File: config.mk
export PLATFORM = ihp-sg13g2
export DESIGN_NAME = alu_operand_sel
export DESIGN_NICKNAME = d
export VERILOG_FILES = /design/src/rtl/alu_operand_sel.sv
export SDC_FILE = /design/constraint.sdc
export NUM_CORES = 1
export LEC_CHECK = 0
export BUFFER_PORTS_ARGS = -buffer_cell sg13g2_buf_2
export CAP_MARGIN = 15
export CORE_UTILIZATION = 32
export CTS_BUF_LIST = sg13g2_buf_8 sg13g2_buf_16
export CTS_CLUSTER_DIAMETER = 150
export DETAILED_ROUTE_END_ITERATION = 6
export PLACE_DENSITY = 0.69
export SLEW_MARGIN = 20
export SYNTH_ARGS = -nofsm -noshare
export SYNTH_HDL_FRONTEND = slang
export SYNTH_SLANG_ARGS = --single-unit
File: constraint.sdc
create_clock -name CLK -period 0.8 [get_ports CLK]
set_input_delay 0.08 -clock CLK [delete_from_list [all_inputs] [get_ports CLK]]
set_output_delay 0.08 -clock CLK [all_outputs]
set_load 0.05 [all_outputs]
File: src/rtl/alu_operand_sel.sv
// -----------------------------------------------------------------------------
// alu_operand_sel
//   Registered operand-A select stage for the accumulator ALU datapath.
//   Chooses one of NUM_SRC register sources, a constant, an extended immediate
//   or the forwarded ALU result, and holds it in a one-entry valid/ready output
//   stage so the operand stays steady while the ALU stalls. Illegal select
//   codes complete as a zero operand and set a sticky error flag.
//
// Ports
//   CLK        in   clock, rising edge
//   reset_n    in   asynchronous active-low reset
//   op         in   [SEL_W-1:0]         select code
//   src_flat   in   [NUM_SRC*WIDTH-1:0] packed register sources
//   imm        in   [IMM_W-1:0]         immediate field
//   imm_sext   in   1 = sign-extend imm, 0 = zero-extend
//   in_valid   in   capture request
//   in_ready   out  stage can accept a request
//   res_we     in   ALU result write strobe
//   res_data   in   [WIDTH-1:0]         ALU result
//   out_valid  out  mux_out holds a valid operand
//   out_ready  in   ALU consumes mux_out this cycle
//   mux_out    out  [WIDTH-1:0]         registered operand
//   err        out  sticky illegal-select flag
//   err_clr    in   clears err (an illegal accept in the same cycle wins)
// -----------------------------------------------------------------------------
module alu_operand_sel #(
  parameter int          WIDTH     = 16,
  parameter int          NUM_SRC   = 3,
  parameter int          SEL_W     = 3,
  parameter int          IMM_W     = 8,
  parameter int unsigned CONST_VAL = 32'd8
) (
  input  logic                       CLK,
  input  logic                       reset_n,
  input  logic [SEL_W-1:0]           op,
  input  logic [NUM_SRC*WIDTH-1:0]   src_flat,
  input  logic [IMM_W-1:0]           imm,
  input  logic                       imm_sext,
  input  logic                       in_valid,
  output logic                       in_ready,
  input  logic                       res_we,
  input  logic [WIDTH-1:0]           res_data,
  output logic                       out_valid,
  input  logic                       out_ready,
  output logic [WIDTH-1:0]           mux_out,
  output logic                       err,
  input  logic                       err_clr
);

  localparam int IDX_W = (NUM_SRC > 1) ? $clog2(NUM_SRC) : 1;

  localparam logic [SEL_W-1:0] CODE_CONST = SEL_W'(NUM_SRC);
  localparam logic [SEL_W-1:0] CODE_IMM   = SEL_W'(NUM_SRC + 1);
  localparam logic [SEL_W-1:0] CODE_FWD   = SEL_W'(NUM_SRC + 2);
  localparam logic [WIDTH-1:0] CONST_W    = WIDTH'(CONST_VAL);

  logic [WIDTH-1:0] w_src [NUM_SRC];
  logic [IDX_W-1:0] w_src_idx;
  logic [WIDTH-1:0] w_imm_ext;
  logic [WIDTH-1:0] w_fwd;
  logic [WIDTH-1:0] w_sel_val;
  logic             w_illegal;
  logic             w_accept;
  logic             w_consume;

  logic [WIDTH-1:0] r_fwd;
  logic [WIDTH-1:0] r_mux_out;
  logic             r_out_valid;
  logic             r_err;

  // Unpack the flat source bus into an indexable array.
  for (genvar k = 0; k < NUM_SRC; k++) begin : g_src
    assign w_src[k] = src_flat[k*WIDTH +: WIDTH];
  end

  // Low bits of op index the source array; only used when op < NUM_SRC.
  assign w_src_idx = op[IDX_W-1:0];

  // Casting through $signed gives sign extension without a replication that
  // would become zero-width when IMM_W == WIDTH.
  assign w_imm_ext = imm_sext ? WIDTH'($signed(imm)) : WIDTH'(imm);

  // Same-cycle write bypasses the forwarding register.
  assign w_fwd = res_we ? res_data : r_fwd;

  // One-entry stage without a skid buffer: accept only when empty or draining.
  assign in_ready  = !r_out_valid || out_ready;
  assign w_accept  = in_valid && in_ready;
  assign w_consume = r_out_valid && out_ready;

  // Operand select decode; unmatched codes produce zero and flag illegal.
  always_comb begin
    w_sel_val = {WIDTH{1'b0}};
    w_illegal = 1'b0;
    if (op < CODE_CONST) begin
      w_sel_val = w_src[w_src_idx];
    end else if (op == CODE_CONST) begin
      w_sel_val = CONST_W;
    end else if (op == CODE_IMM) begin
      w_sel_val = w_imm_ext;
    end else if (op == CODE_FWD) begin
      w_sel_val = w_fwd;
    end else begin
      w_illegal = 1'b1;
    end
  end

  // Forwarding register tracks every ALU write regardless of the handshake.
  always_ff @(posedge CLK or negedge reset_n) begin
    if (!reset_n) begin
      r_fwd <= {WIDTH{1'b0}};
    end else if (res_we) begin
      r_fwd <= res_data;
    end
  end

  // Output stage: load on accept, drop valid on a consume with no new load.
  always_ff @(posedge CLK or negedge reset_n) begin
    if (!reset_n) begin
      r_mux_out   <= {WIDTH{1'b0}};
      r_out_valid <= 1'b0;
    end else if (w_accept) begin
      r_mux_out   <= w_sel_val;
      r_out_valid <= 1'b1;
    end else if (w_consume) begin
      r_out_valid <= 1'b0;
    end
  end

  // Sticky error: an illegal accept takes priority over a clear.
  always_ff @(posedge CLK or negedge reset_n) begin
    if (!reset_n) begin
      r_err <= 1'b0;
    end else if (w_accept && w_illegal) begin
      r_err <= 1'b1;
    end else if (err_clr) begin
      r_err <= 1'b0;
    end
  end

  assign mux_out   = r_mux_out;
  assign out_valid = r_out_valid;
  assign err       = r_err;

endmodule
# Yosys cells after proc, flatten, opt, wreduce, memory -nomap -nowiden
# Index checks and enable logic that the tools add are counted.
# Widths: inputs -> output; s select.
# word_totals
in_bits	82
reg_bits	34
output_inout_bits	19
word_cells	34
# classes
n_eq_ne	3
bitwise_logic	1
muxes	17
reduce_logical	7
magnitude_cmp	2
# ops
cell	n
$mux 16	8
$bmux 16 s2	1
$mux 1	8
$eq 3x3->1 const B	2
$reduce_bool 2->1	2
$eq 3x2->1 const B	1
$ge 3x3->1 const B	1
$logic_and 1x1->1	3
$lt 3x2->1 const B	1
$not 2->3	1
$logic_not 1->1	1
$logic_or 1x1->1	1

# Longest topological paths before layout
# Gate-level depths: netlist of the first run.
# logic_depth
word_depth	7
depth_mapped	6
mapped_depth_nobuf	4

# Least setup slack after synthesis of the first run
# OpenSTA, ideal clock, no wires.
# synth_timing
kind	register -> register
from	register r_out_valid, in the netlist out_valid
to	register r_mux_out[15], in the netlist mux_out[15]
setup_time_ns	0.125
t_arrival_ns	1.009
t_required_ns	0.675
period_less_slack_ns	1.134
slack_ns	-0.334
stages_incl_launch_ff	7
cell_sequence	dfrbpq_1 > nand2b_2 > and2_1 > buf_2 > buf_2 > nor2_1 > a21oi_1
# synth_via
elab_chain_len	3
# synth_lines
element	line	source
from (decl)	68	logic r_out_valid;
from (signal assigned)	121	r_out_valid <= 1'b0;
from (signal assigned)	124	r_out_valid <= 1'b1;
from (signal assigned)	126	r_out_valid <= 1'b0;
$logic_not 1->1	87	assign in_ready = !r_out_valid || out_ready;
$logic_or 1x1->1	87	
named net in_ready	40	output logic in_ready,
$logic_and 1x1->1	88	assign w_accept = in_valid && in_ready;
to (signal assigned)	120	r_mux_out <= {WIDTH{1'b0}};
to (signal assigned)	123	r_mux_out <= w_sel_val;
to (decl)	67	logic [WIDTH-1:0] r_mux_out;
# The timed path passes the listed nets, and every way through them passes these cells.
# A chain may end at the register's enable or synchronous reset.

# Worst setup path in the final report of the first run
# layout_timing
from	register r_out_valid, in the netlist out_valid
to	register r_mux_out[5], in the netlist mux_out[5]
# layout_via
elab_chain_len	3
# layout_lines
element	line
$logic_not 1->1	87
$logic_or 1x1->1	87
$logic_and 1x1->1	88
# Every way passes these cells.

==> metrics.md, run 1 <==
| Metric | Value |
|---|---|
| Worst path top cell family by delay | flip-flops |
| Share of cells above drive strength 1 | 0.410 |
| CTS Sinks | 34 |
| CTS Hold Bufs | 0 |
| Final Hold Violating Endpoints | 0 |
| Setup crit start kind | flop |
| Worst Reg-to-Reg Cells | 6 |
| Initial antenna violation count | 0 |
| Multi-input logic area | roughly 1500 um2 |
| Total of max-cap violations | 0 |
| R2R Path Start | out_valid |
| Die height | 141 um |
| RD Place Congestion | roughly 0.54 |
| Die area | 19800 um2 |
| HP Start | err_clr |
| Main combinational cell family by area after synthesis | compound AO/OA/AOI/OAI gates |
| Crit-path slowest cell | dfrbpq_2 |
| Cell Chain, Critical Path | nand2b_2, nand2_2, buf_8, buf_1, a221oi_1, a22oi_1 |
| Placed cell area | 4530 um2 |
| Critical Path AT | around 0.82 ns |
| Avg Cell Area, Syn | 18.5 um2 |
| GRT Residual Overflow | 0 |
| Max-slew violations | 0 |
| Min Hold Slack | around 0.059 ns |
| Power per cell area | ~1000 nW/um2 |
| Critical path type | flop to flop |
| Final setup vio count | 0 |
| Sequential area share after synthesis | 0.465 |
| Hold crit path type | input port to flop |
| # fillers | between 600 and 700 |
| Post-synthesis mux area share | 0.122 |
| Post-DRT Antenna Nets | 0 |
| Clock buffer depth | 2 |
| Sequential cell area | ~1700 um2 |
| Critical-path maximum fanout | 5 |
| Core Util, Final | 0.452 |
| Leak | around 400 nW |
| DR WL/cell | ~28 um |
| CP Buf/Inv Count | 2 |
| Setup slack, reg-to-reg | 0.02 ns |
| DR vias | ~1900 |
| Cell area after layout | about 4800 um2 |
| DP Wirelength | roughly 7800 um |
| Commonest non-fill, non-tap cell in the layout | buf_2 |
| Setup Total Neg Slack | 0 ns |
| Setup WS pre-CTS | -0.323 ns |
| Worst-path clk slew | around 0.030 ns |
| Final period utilization | 0.975 |
| Maximum VDD drop | 0.00761 V |
| Slew @ Worst Pin | 0.248 ns |
| Rel. slew slack | 0.901 |
| DRC Markers | 0 |
| Simple-Gate Fraction of Synth Area | 0.150 |
| Largest net degree at the start of global routing | 9 |
| Tap cell count | 0 |
| Post-route minimum period | 0.780 ns |
| Placed cell count | 310 |
| Worst setup margin | ~0.020 ns |
| Final Non-Filler Cells | around 330 |
| Yosys cell types | 25 |
| Worst r2r dst | mux_out[5] |
| CTS Root Cell | buf_8 |
| Syn Inst Count | a little under 200 |
| Worst hold stages | 2 |
| CTS tree | built |
| Iteration-0 DRC Markers | about 120 |
| Most frequent cells in the layout | buf_2 (107), dfrbpq_1 (33), mux2_1 (24) |
| CTS buffer count | 9 |
| Site Rows | 27 |
| Post-synthesis compound-gate area fraction | 0.156 |
| Post-Route WL | about 9200 um |
| Slowest cell delay on critical path | approximately 0.19 ns |
| Via/cell ratio | around 5.7 |
| Area grow syn2layout | 35.4% |
| Tot GR Track Use | 0.0637 |
| Vias in the first global route | just under 2000 |
| Pre-antenna DRT Iters | 4 |
| I/O pin count | 101 |
| Syn_nets | roughly 280 |
| RSZ-0062 raised after global routing | true |
| Die Width | around 140 um |
| Total core area | between 10000 and 15000 um2 |
| Number of diodes | 0 |
| Clock Latency Late Sink | about 0.17 ns |
| Clock Skews | approximately 0.00064 ns |
| Yosys reg bits | 34 |
| First-pass GRT wire length | 13500 um |
| CTS H-Tree Depth | 3 |
| Status | finished, final reports clean |
| Post-synthesis xor/xnor area fraction | 0 |
| Starting Density | 0.334 |
| Cell Area, Synth | between 3000 and 4000 um2 |
| Worst endpoint required time | 0.84 ns |
| Pins over their fanout limit | 0 |
| Final Power | 4.82 mW |
| CP Capture Type | flop |
| # nets final | slightly above 400 |
| Port Buffers | 100 |
| Synth Warn # | 1 |
| WHS Endpoint | err |
| Max frequency | about 1300 MHz |
==> registers in the layout, summed over array words and instances (netlist names) <==
register / count
err: 1
mux_out: 16
out_valid: 1
r_fwd: 16
==> layout make-up <==
class	count	share of cell area
Clock inverter	6	0.00674
Multi-Input combinational cell	133	0.319
Clock buffer	9	0.0438
Inverter	10	0.0116
Timing Repair Buffer	137	0.275
Sequential cell	34	0.344
==> metal layers <==
layer / global-route usage / vias up / wire, um
Metal3: 0.0975 / 36 / 4050
Metal5: 0 / - / 0
Metal1: - / 995 / -
Metal4: 0 / 0 / 101
Metal2: 0.165 / 834 / 5100
==> cells by family (layout without fill, tap and decap cells) <==
| group | Yosys count | in the layout |
|---|---|---|
| flip-flops | 34 | 34 |
| buffers and inverters | 27 | 162 |
| AND/OR/NAND/NOR | 60 | 60 |
| multiplexers | 24 | 24 |
| AO/OA/AOI/OAI | 49 | 49 |
==> cells in the mapped netlist <==
| library cell | n | area, um2 |
|---|---|---|
| dfrbpq_1 | 34 | 1670 |
| mux2_1 | 24 | 435 |
| nand2b_1 | 17 | 154 |
| a21oi_1 | 16 | 145 |
| a221oi_1 | 16 | 232 |
| a22oi_1 | 16 | 174 |
| nand3_1 | 10 | 90.7 |
| inv_1 | 9 | 49.0 |
| nor2_1 | 9 | 65.3 |
| nand2_1 | 8 | 58.1 |
| or2_1 | 8 | 72.6 |
| buf_2 | 5 | 45.4 |
| buf_4 | 4 | 58.1 |
| buf_16 | 3 | 136 |
| buf_8 | 3 | 70.8 |
| and2_1 | 2 | 18.1 |
| buf_1 | 2 | 14.5 |
| and3_1 | 1 | 12.7 |
| and4_1 | 1 | 14.5 |
| inv_2 | 1 | 7.26 |
| nand2_2 | 1 | 10.9 |
| nand2b_2 | 1 | 14.5 |
| nand3b_1 | 1 | 12.7 |
| nor2b_2 | 1 | 12.7 |
| o21ai_1 | 1 | 9.07 |
==> worst max path at each step <==
stage	start	end	slack, ns	depth (start not counted)
after floorplan	out_valid	mux_out[15]	-0.15	6
after global placement	op[0]	mux_out[3]	-0.07	6
after detailed placement	op[0]	mux_out[13]	-0.32	8
after CTS	out_valid	mux_out[4]	0.006	5
after global routing	out_valid	mux_out[4]	-0.02	5
final	out_valid	mux_out[5]	0.02	6
==> worst register-to-register path: stages, from the launching register on <==
cell	delay, ns
dfrbpq_2	0.19
nand2b_2	0.06
nand2_2	0.08
buf_8	0.09
buf_1	0.07
a221oi_1	0.09
a22oi_1	0.07
==> report_power, final <==
group	switching, mW	total (mW)	internal (mW)
clock network	0.475	1.32	0.846
logic	0.523	0.932	0.408
registers	0.0600	2.57	2.51
==> what timing repair did <==
action | 4_1_cts | 5_1_grt
setup buffers | 0 | 5
gates resized for setup | 1 | 8
endpoints found under the setup margin | 7 | 11
pin swaps | 0 | 3
Note: power is estimated with default switching activity, not from simulation.
==> inputs of run 2 (changes only) <==
- BUFFER_PORTS_ARGS: -buffer_cell sg13g2_buf_2 -> -buffer_cell sg13g2_buf_4
- CELL_PAD_IN_SITES_DETAIL_PLACEMENT: default -> 1
- CELL_PAD_IN_SITES_GLOBAL_PLACEMENT: default -> 1
- PLACE_DENSITY: 0.69 -> 0.84
==> metrics.md, run 2 (same netlist as run 1, synthesis figures left out) <==
| Metric | Value |
|---|---|
| Status | finished, final reports clean (unchanged) |
| Total of max-cap violations | 0 (unchanged) |
| Worst hold stages | 2 (unchanged) |
| Initial antenna violation count | 0 (unchanged) |
| Final setup vio count | 0 (unchanged) |
| Largest net degree at the start of global routing | 9 (unchanged) |
| Worst setup margin | 0.0369 ns (was 0.0204 ns) |
| Cell area after layout | 5440 um2 (was 4850 um2) |
| GRT Residual Overflow | 0 (unchanged) |
| Via/cell ratio | 5.79 (was 5.67) |
| Setup Total Neg Slack | 0 ns (unchanged) |
| Max frequency | 1310 MHz (was 1280 MHz) |
| Clock buffer depth | 2 (unchanged) |
| Slowest cell delay on critical path | 0.19 ns (about the same) |
| Crit-path slowest cell | dfrbpq_2 (unchanged) |
| Power per cell area | 923 nW/um2 (was 995 nW/um2) |
| Pre-antenna DRT Iters | 4 (unchanged) |
| Worst endpoint required time | 0.84 ns (about the same) |
| Final Hold Violating Endpoints | 0 (unchanged) |
| Die area | 19800 um2 (unchanged) |
| Site Rows | 27 (unchanged) |
| Setup crit start kind | flop (unchanged) |
| Hold crit path type | input port to flop (unchanged) |
| Port Buffers | 100 (unchanged) |
| Die Width | 141 um (unchanged) |
| Die height | 141 um (unchanged) |
| Worst-path clk slew | 0.03 ns (about the same) |
| DR vias | 1888 (was 1865) |
| Final Non-Filler Cells | 326 (was 329) |
| Vias in the first global route | 2140 (was 1951) |
| Critical Path AT | 0.81 ns (was 0.82 ns) |
| Pins over their fanout limit | 0 (unchanged) |
| RSZ-0062 raised after global routing | true (unchanged) |
| Setup WS pre-CTS | -0.0621 ns (was -0.323 ns) |
| Metal4 WL | 41 um (was 101 um) |
| Most frequent cells in the layout | buf_4 (106), dfrbpq_1 (33), mux2_1 (24) (was buf_2 (107), dfrbpq_1 (33), mux2_1 (24)) |
| Critical-path maximum fanout | 6 (was 5) |
| Clock Latency Late Sink | 0.17 ns (about the same) |
| CTS Sinks | 34 (unchanged) |
| Number of diodes | 0 (unchanged) |
| CTS tree | built (unchanged) |
| CTS buffer count | 9 (unchanged) |
| Total core area | 10700 um2 (unchanged) |
| Tot GR Track Use | 0.0696 (was 0.0637) |
| Placed cell area | 5140 um2 (was 4530 um2) |
| Max-slew violations | 0 (unchanged) |
| # fillers | 715 (was 658) |
| CTS H-Tree Depth | 3 (unchanged) |
| Post-DRT Antenna Nets | 0 (unchanged) |
| Iteration-0 DRC Markers | 99 (was 119) |
| I/O pin count | 101 (unchanged) |
| Leak | 351 nW (was 400 nW) |
| Wl on Metal2 | 5790 um (was 5100 um) |
| CTS Hold Bufs | 0 (unchanged) |
| Post-Route WL | 10000 um (was 9250 um) |
| Rel. slew slack | 0.901 (about the same) |
| CP Capture Type | flop (unchanged) |
| Worst Reg-to-Reg Cells | 5 (was 6) |
| First-pass GRT wire length | 15000 um (was 13500 um) |
| Final period utilization | 0.954 (was 0.975) |
| Starting Density | 0.334 (unchanged) |
| Area grow syn2layout | 51.8% (was 35.4%) |
| CTS Root Cell | buf_8 (unchanged) |
| DP Wirelength | 8440 um (was 7780 um) |
| Post-route minimum period | 0.763 ns (was 0.780 ns) |
| Levels on crit path | 5 (was 6) |
| DRC Markers | 0 (unchanged) |
| Cell Chain, Critical Path | nand2b_2, and2_2, buf_1, nor2_2, a21oi_1 (was nand2b_2, nand2_2, buf_8, buf_1, a221oi_1, a22oi_1) |
| WL Metal3 | 4210 um (was 4050 um) |
| Commonest non-fill, non-tap cell in the layout | buf_4 (was buf_2) |
| DR WL/cell | 30.8 um (was 28.1 um) |
| Clock Skews | 0.00292 ns (was 0.000641 ns) |
| Placed cell count | 306 (was 310) |
| Critical path type | flop to flop (unchanged) |
| Share of cells above drive strength 1 | 0.426 (was 0.410) |
| RD Place Congestion | 0.532 (was 0.539) |
| Maximum VDD drop | 0.00519 V (was 0.00761 V) |
| CP Buf/Inv Count | 1 (was 2) |
| # nets final | 404 (was 407) |
| Slew @ Worst Pin | 0.248 ns (about the same) |
| Tap cell count | 0 (unchanged) |
| Worst path top cell family by delay | simple AND/OR/NAND/NOR gates (was flip-flops) |
## run 2: cell count changes in the layout (fill, tap and decap cells not counted), sizes merged
cell,previous run,this run
buf,146,143
## run 2: area by class of cell
type | instances | area [um2] | share of cell area
timing repair buffer | 134 | 1920 | 0.353
sequential | 34 | 1670 | 0.307
multi-input combinational | 133 | 1550 | 0.284
clock buffer | 9 | 212 | 0.0391
inverter | 10 | 56.2 | 0.0103
clock inverter | 6 | 32.7 | 0.00601
## run 2: worst paths after layout
path	startpoint	end	slack, ns
setup / recovery	out_valid	mux_out[15]	0.04
hold / removal	err_clr	err	0.07
setup reg to reg	out_valid	mux_out[15]	0.04
hold reg to reg	err	err	0.30
max in group asynchronous	reset_n	out_valid	0.36
min in group asynchronous	reset_n	mux_out[0]	0.13
## run 2: metrics by stage
step	utilization	power (mW)	hold slack, ns
finish	0.507	5.01	0.0706
global route	0.507	5.18	0.0664
CTS	0.504	5.04	0.0673
detailed placement	0.479	3.69	0.243
global placement	0.479	3.66	0.236
floorplan	-	3.17	0.162
## run 2: where the power goes
part           internal [mW]  switching (mW)
logic                  0.564           0.543
clock network          0.847           0.483
registers               2.51          0.0662
## run 2: repair_timing
action,CTS,global route
setup endpoints to repair,7,9
setup buffers,2,3
pin swaps,1,1
resized for setup,1,2
## run 2: worst reg2reg max path: stages (launching register included)
cell      delay [ns]
dfrbpq_2        0.19
nand2b_2        0.09
and2_2          0.15
buf_1           0.12
nor2_2          0.07
a21oi_1         0.04
## run 2: metal layers
metal	global-route usage	share of wire
Metal3	0.104	0.42
Metal2	0.184	0.58
Metal4	0	0.0041
Metal5	0	0
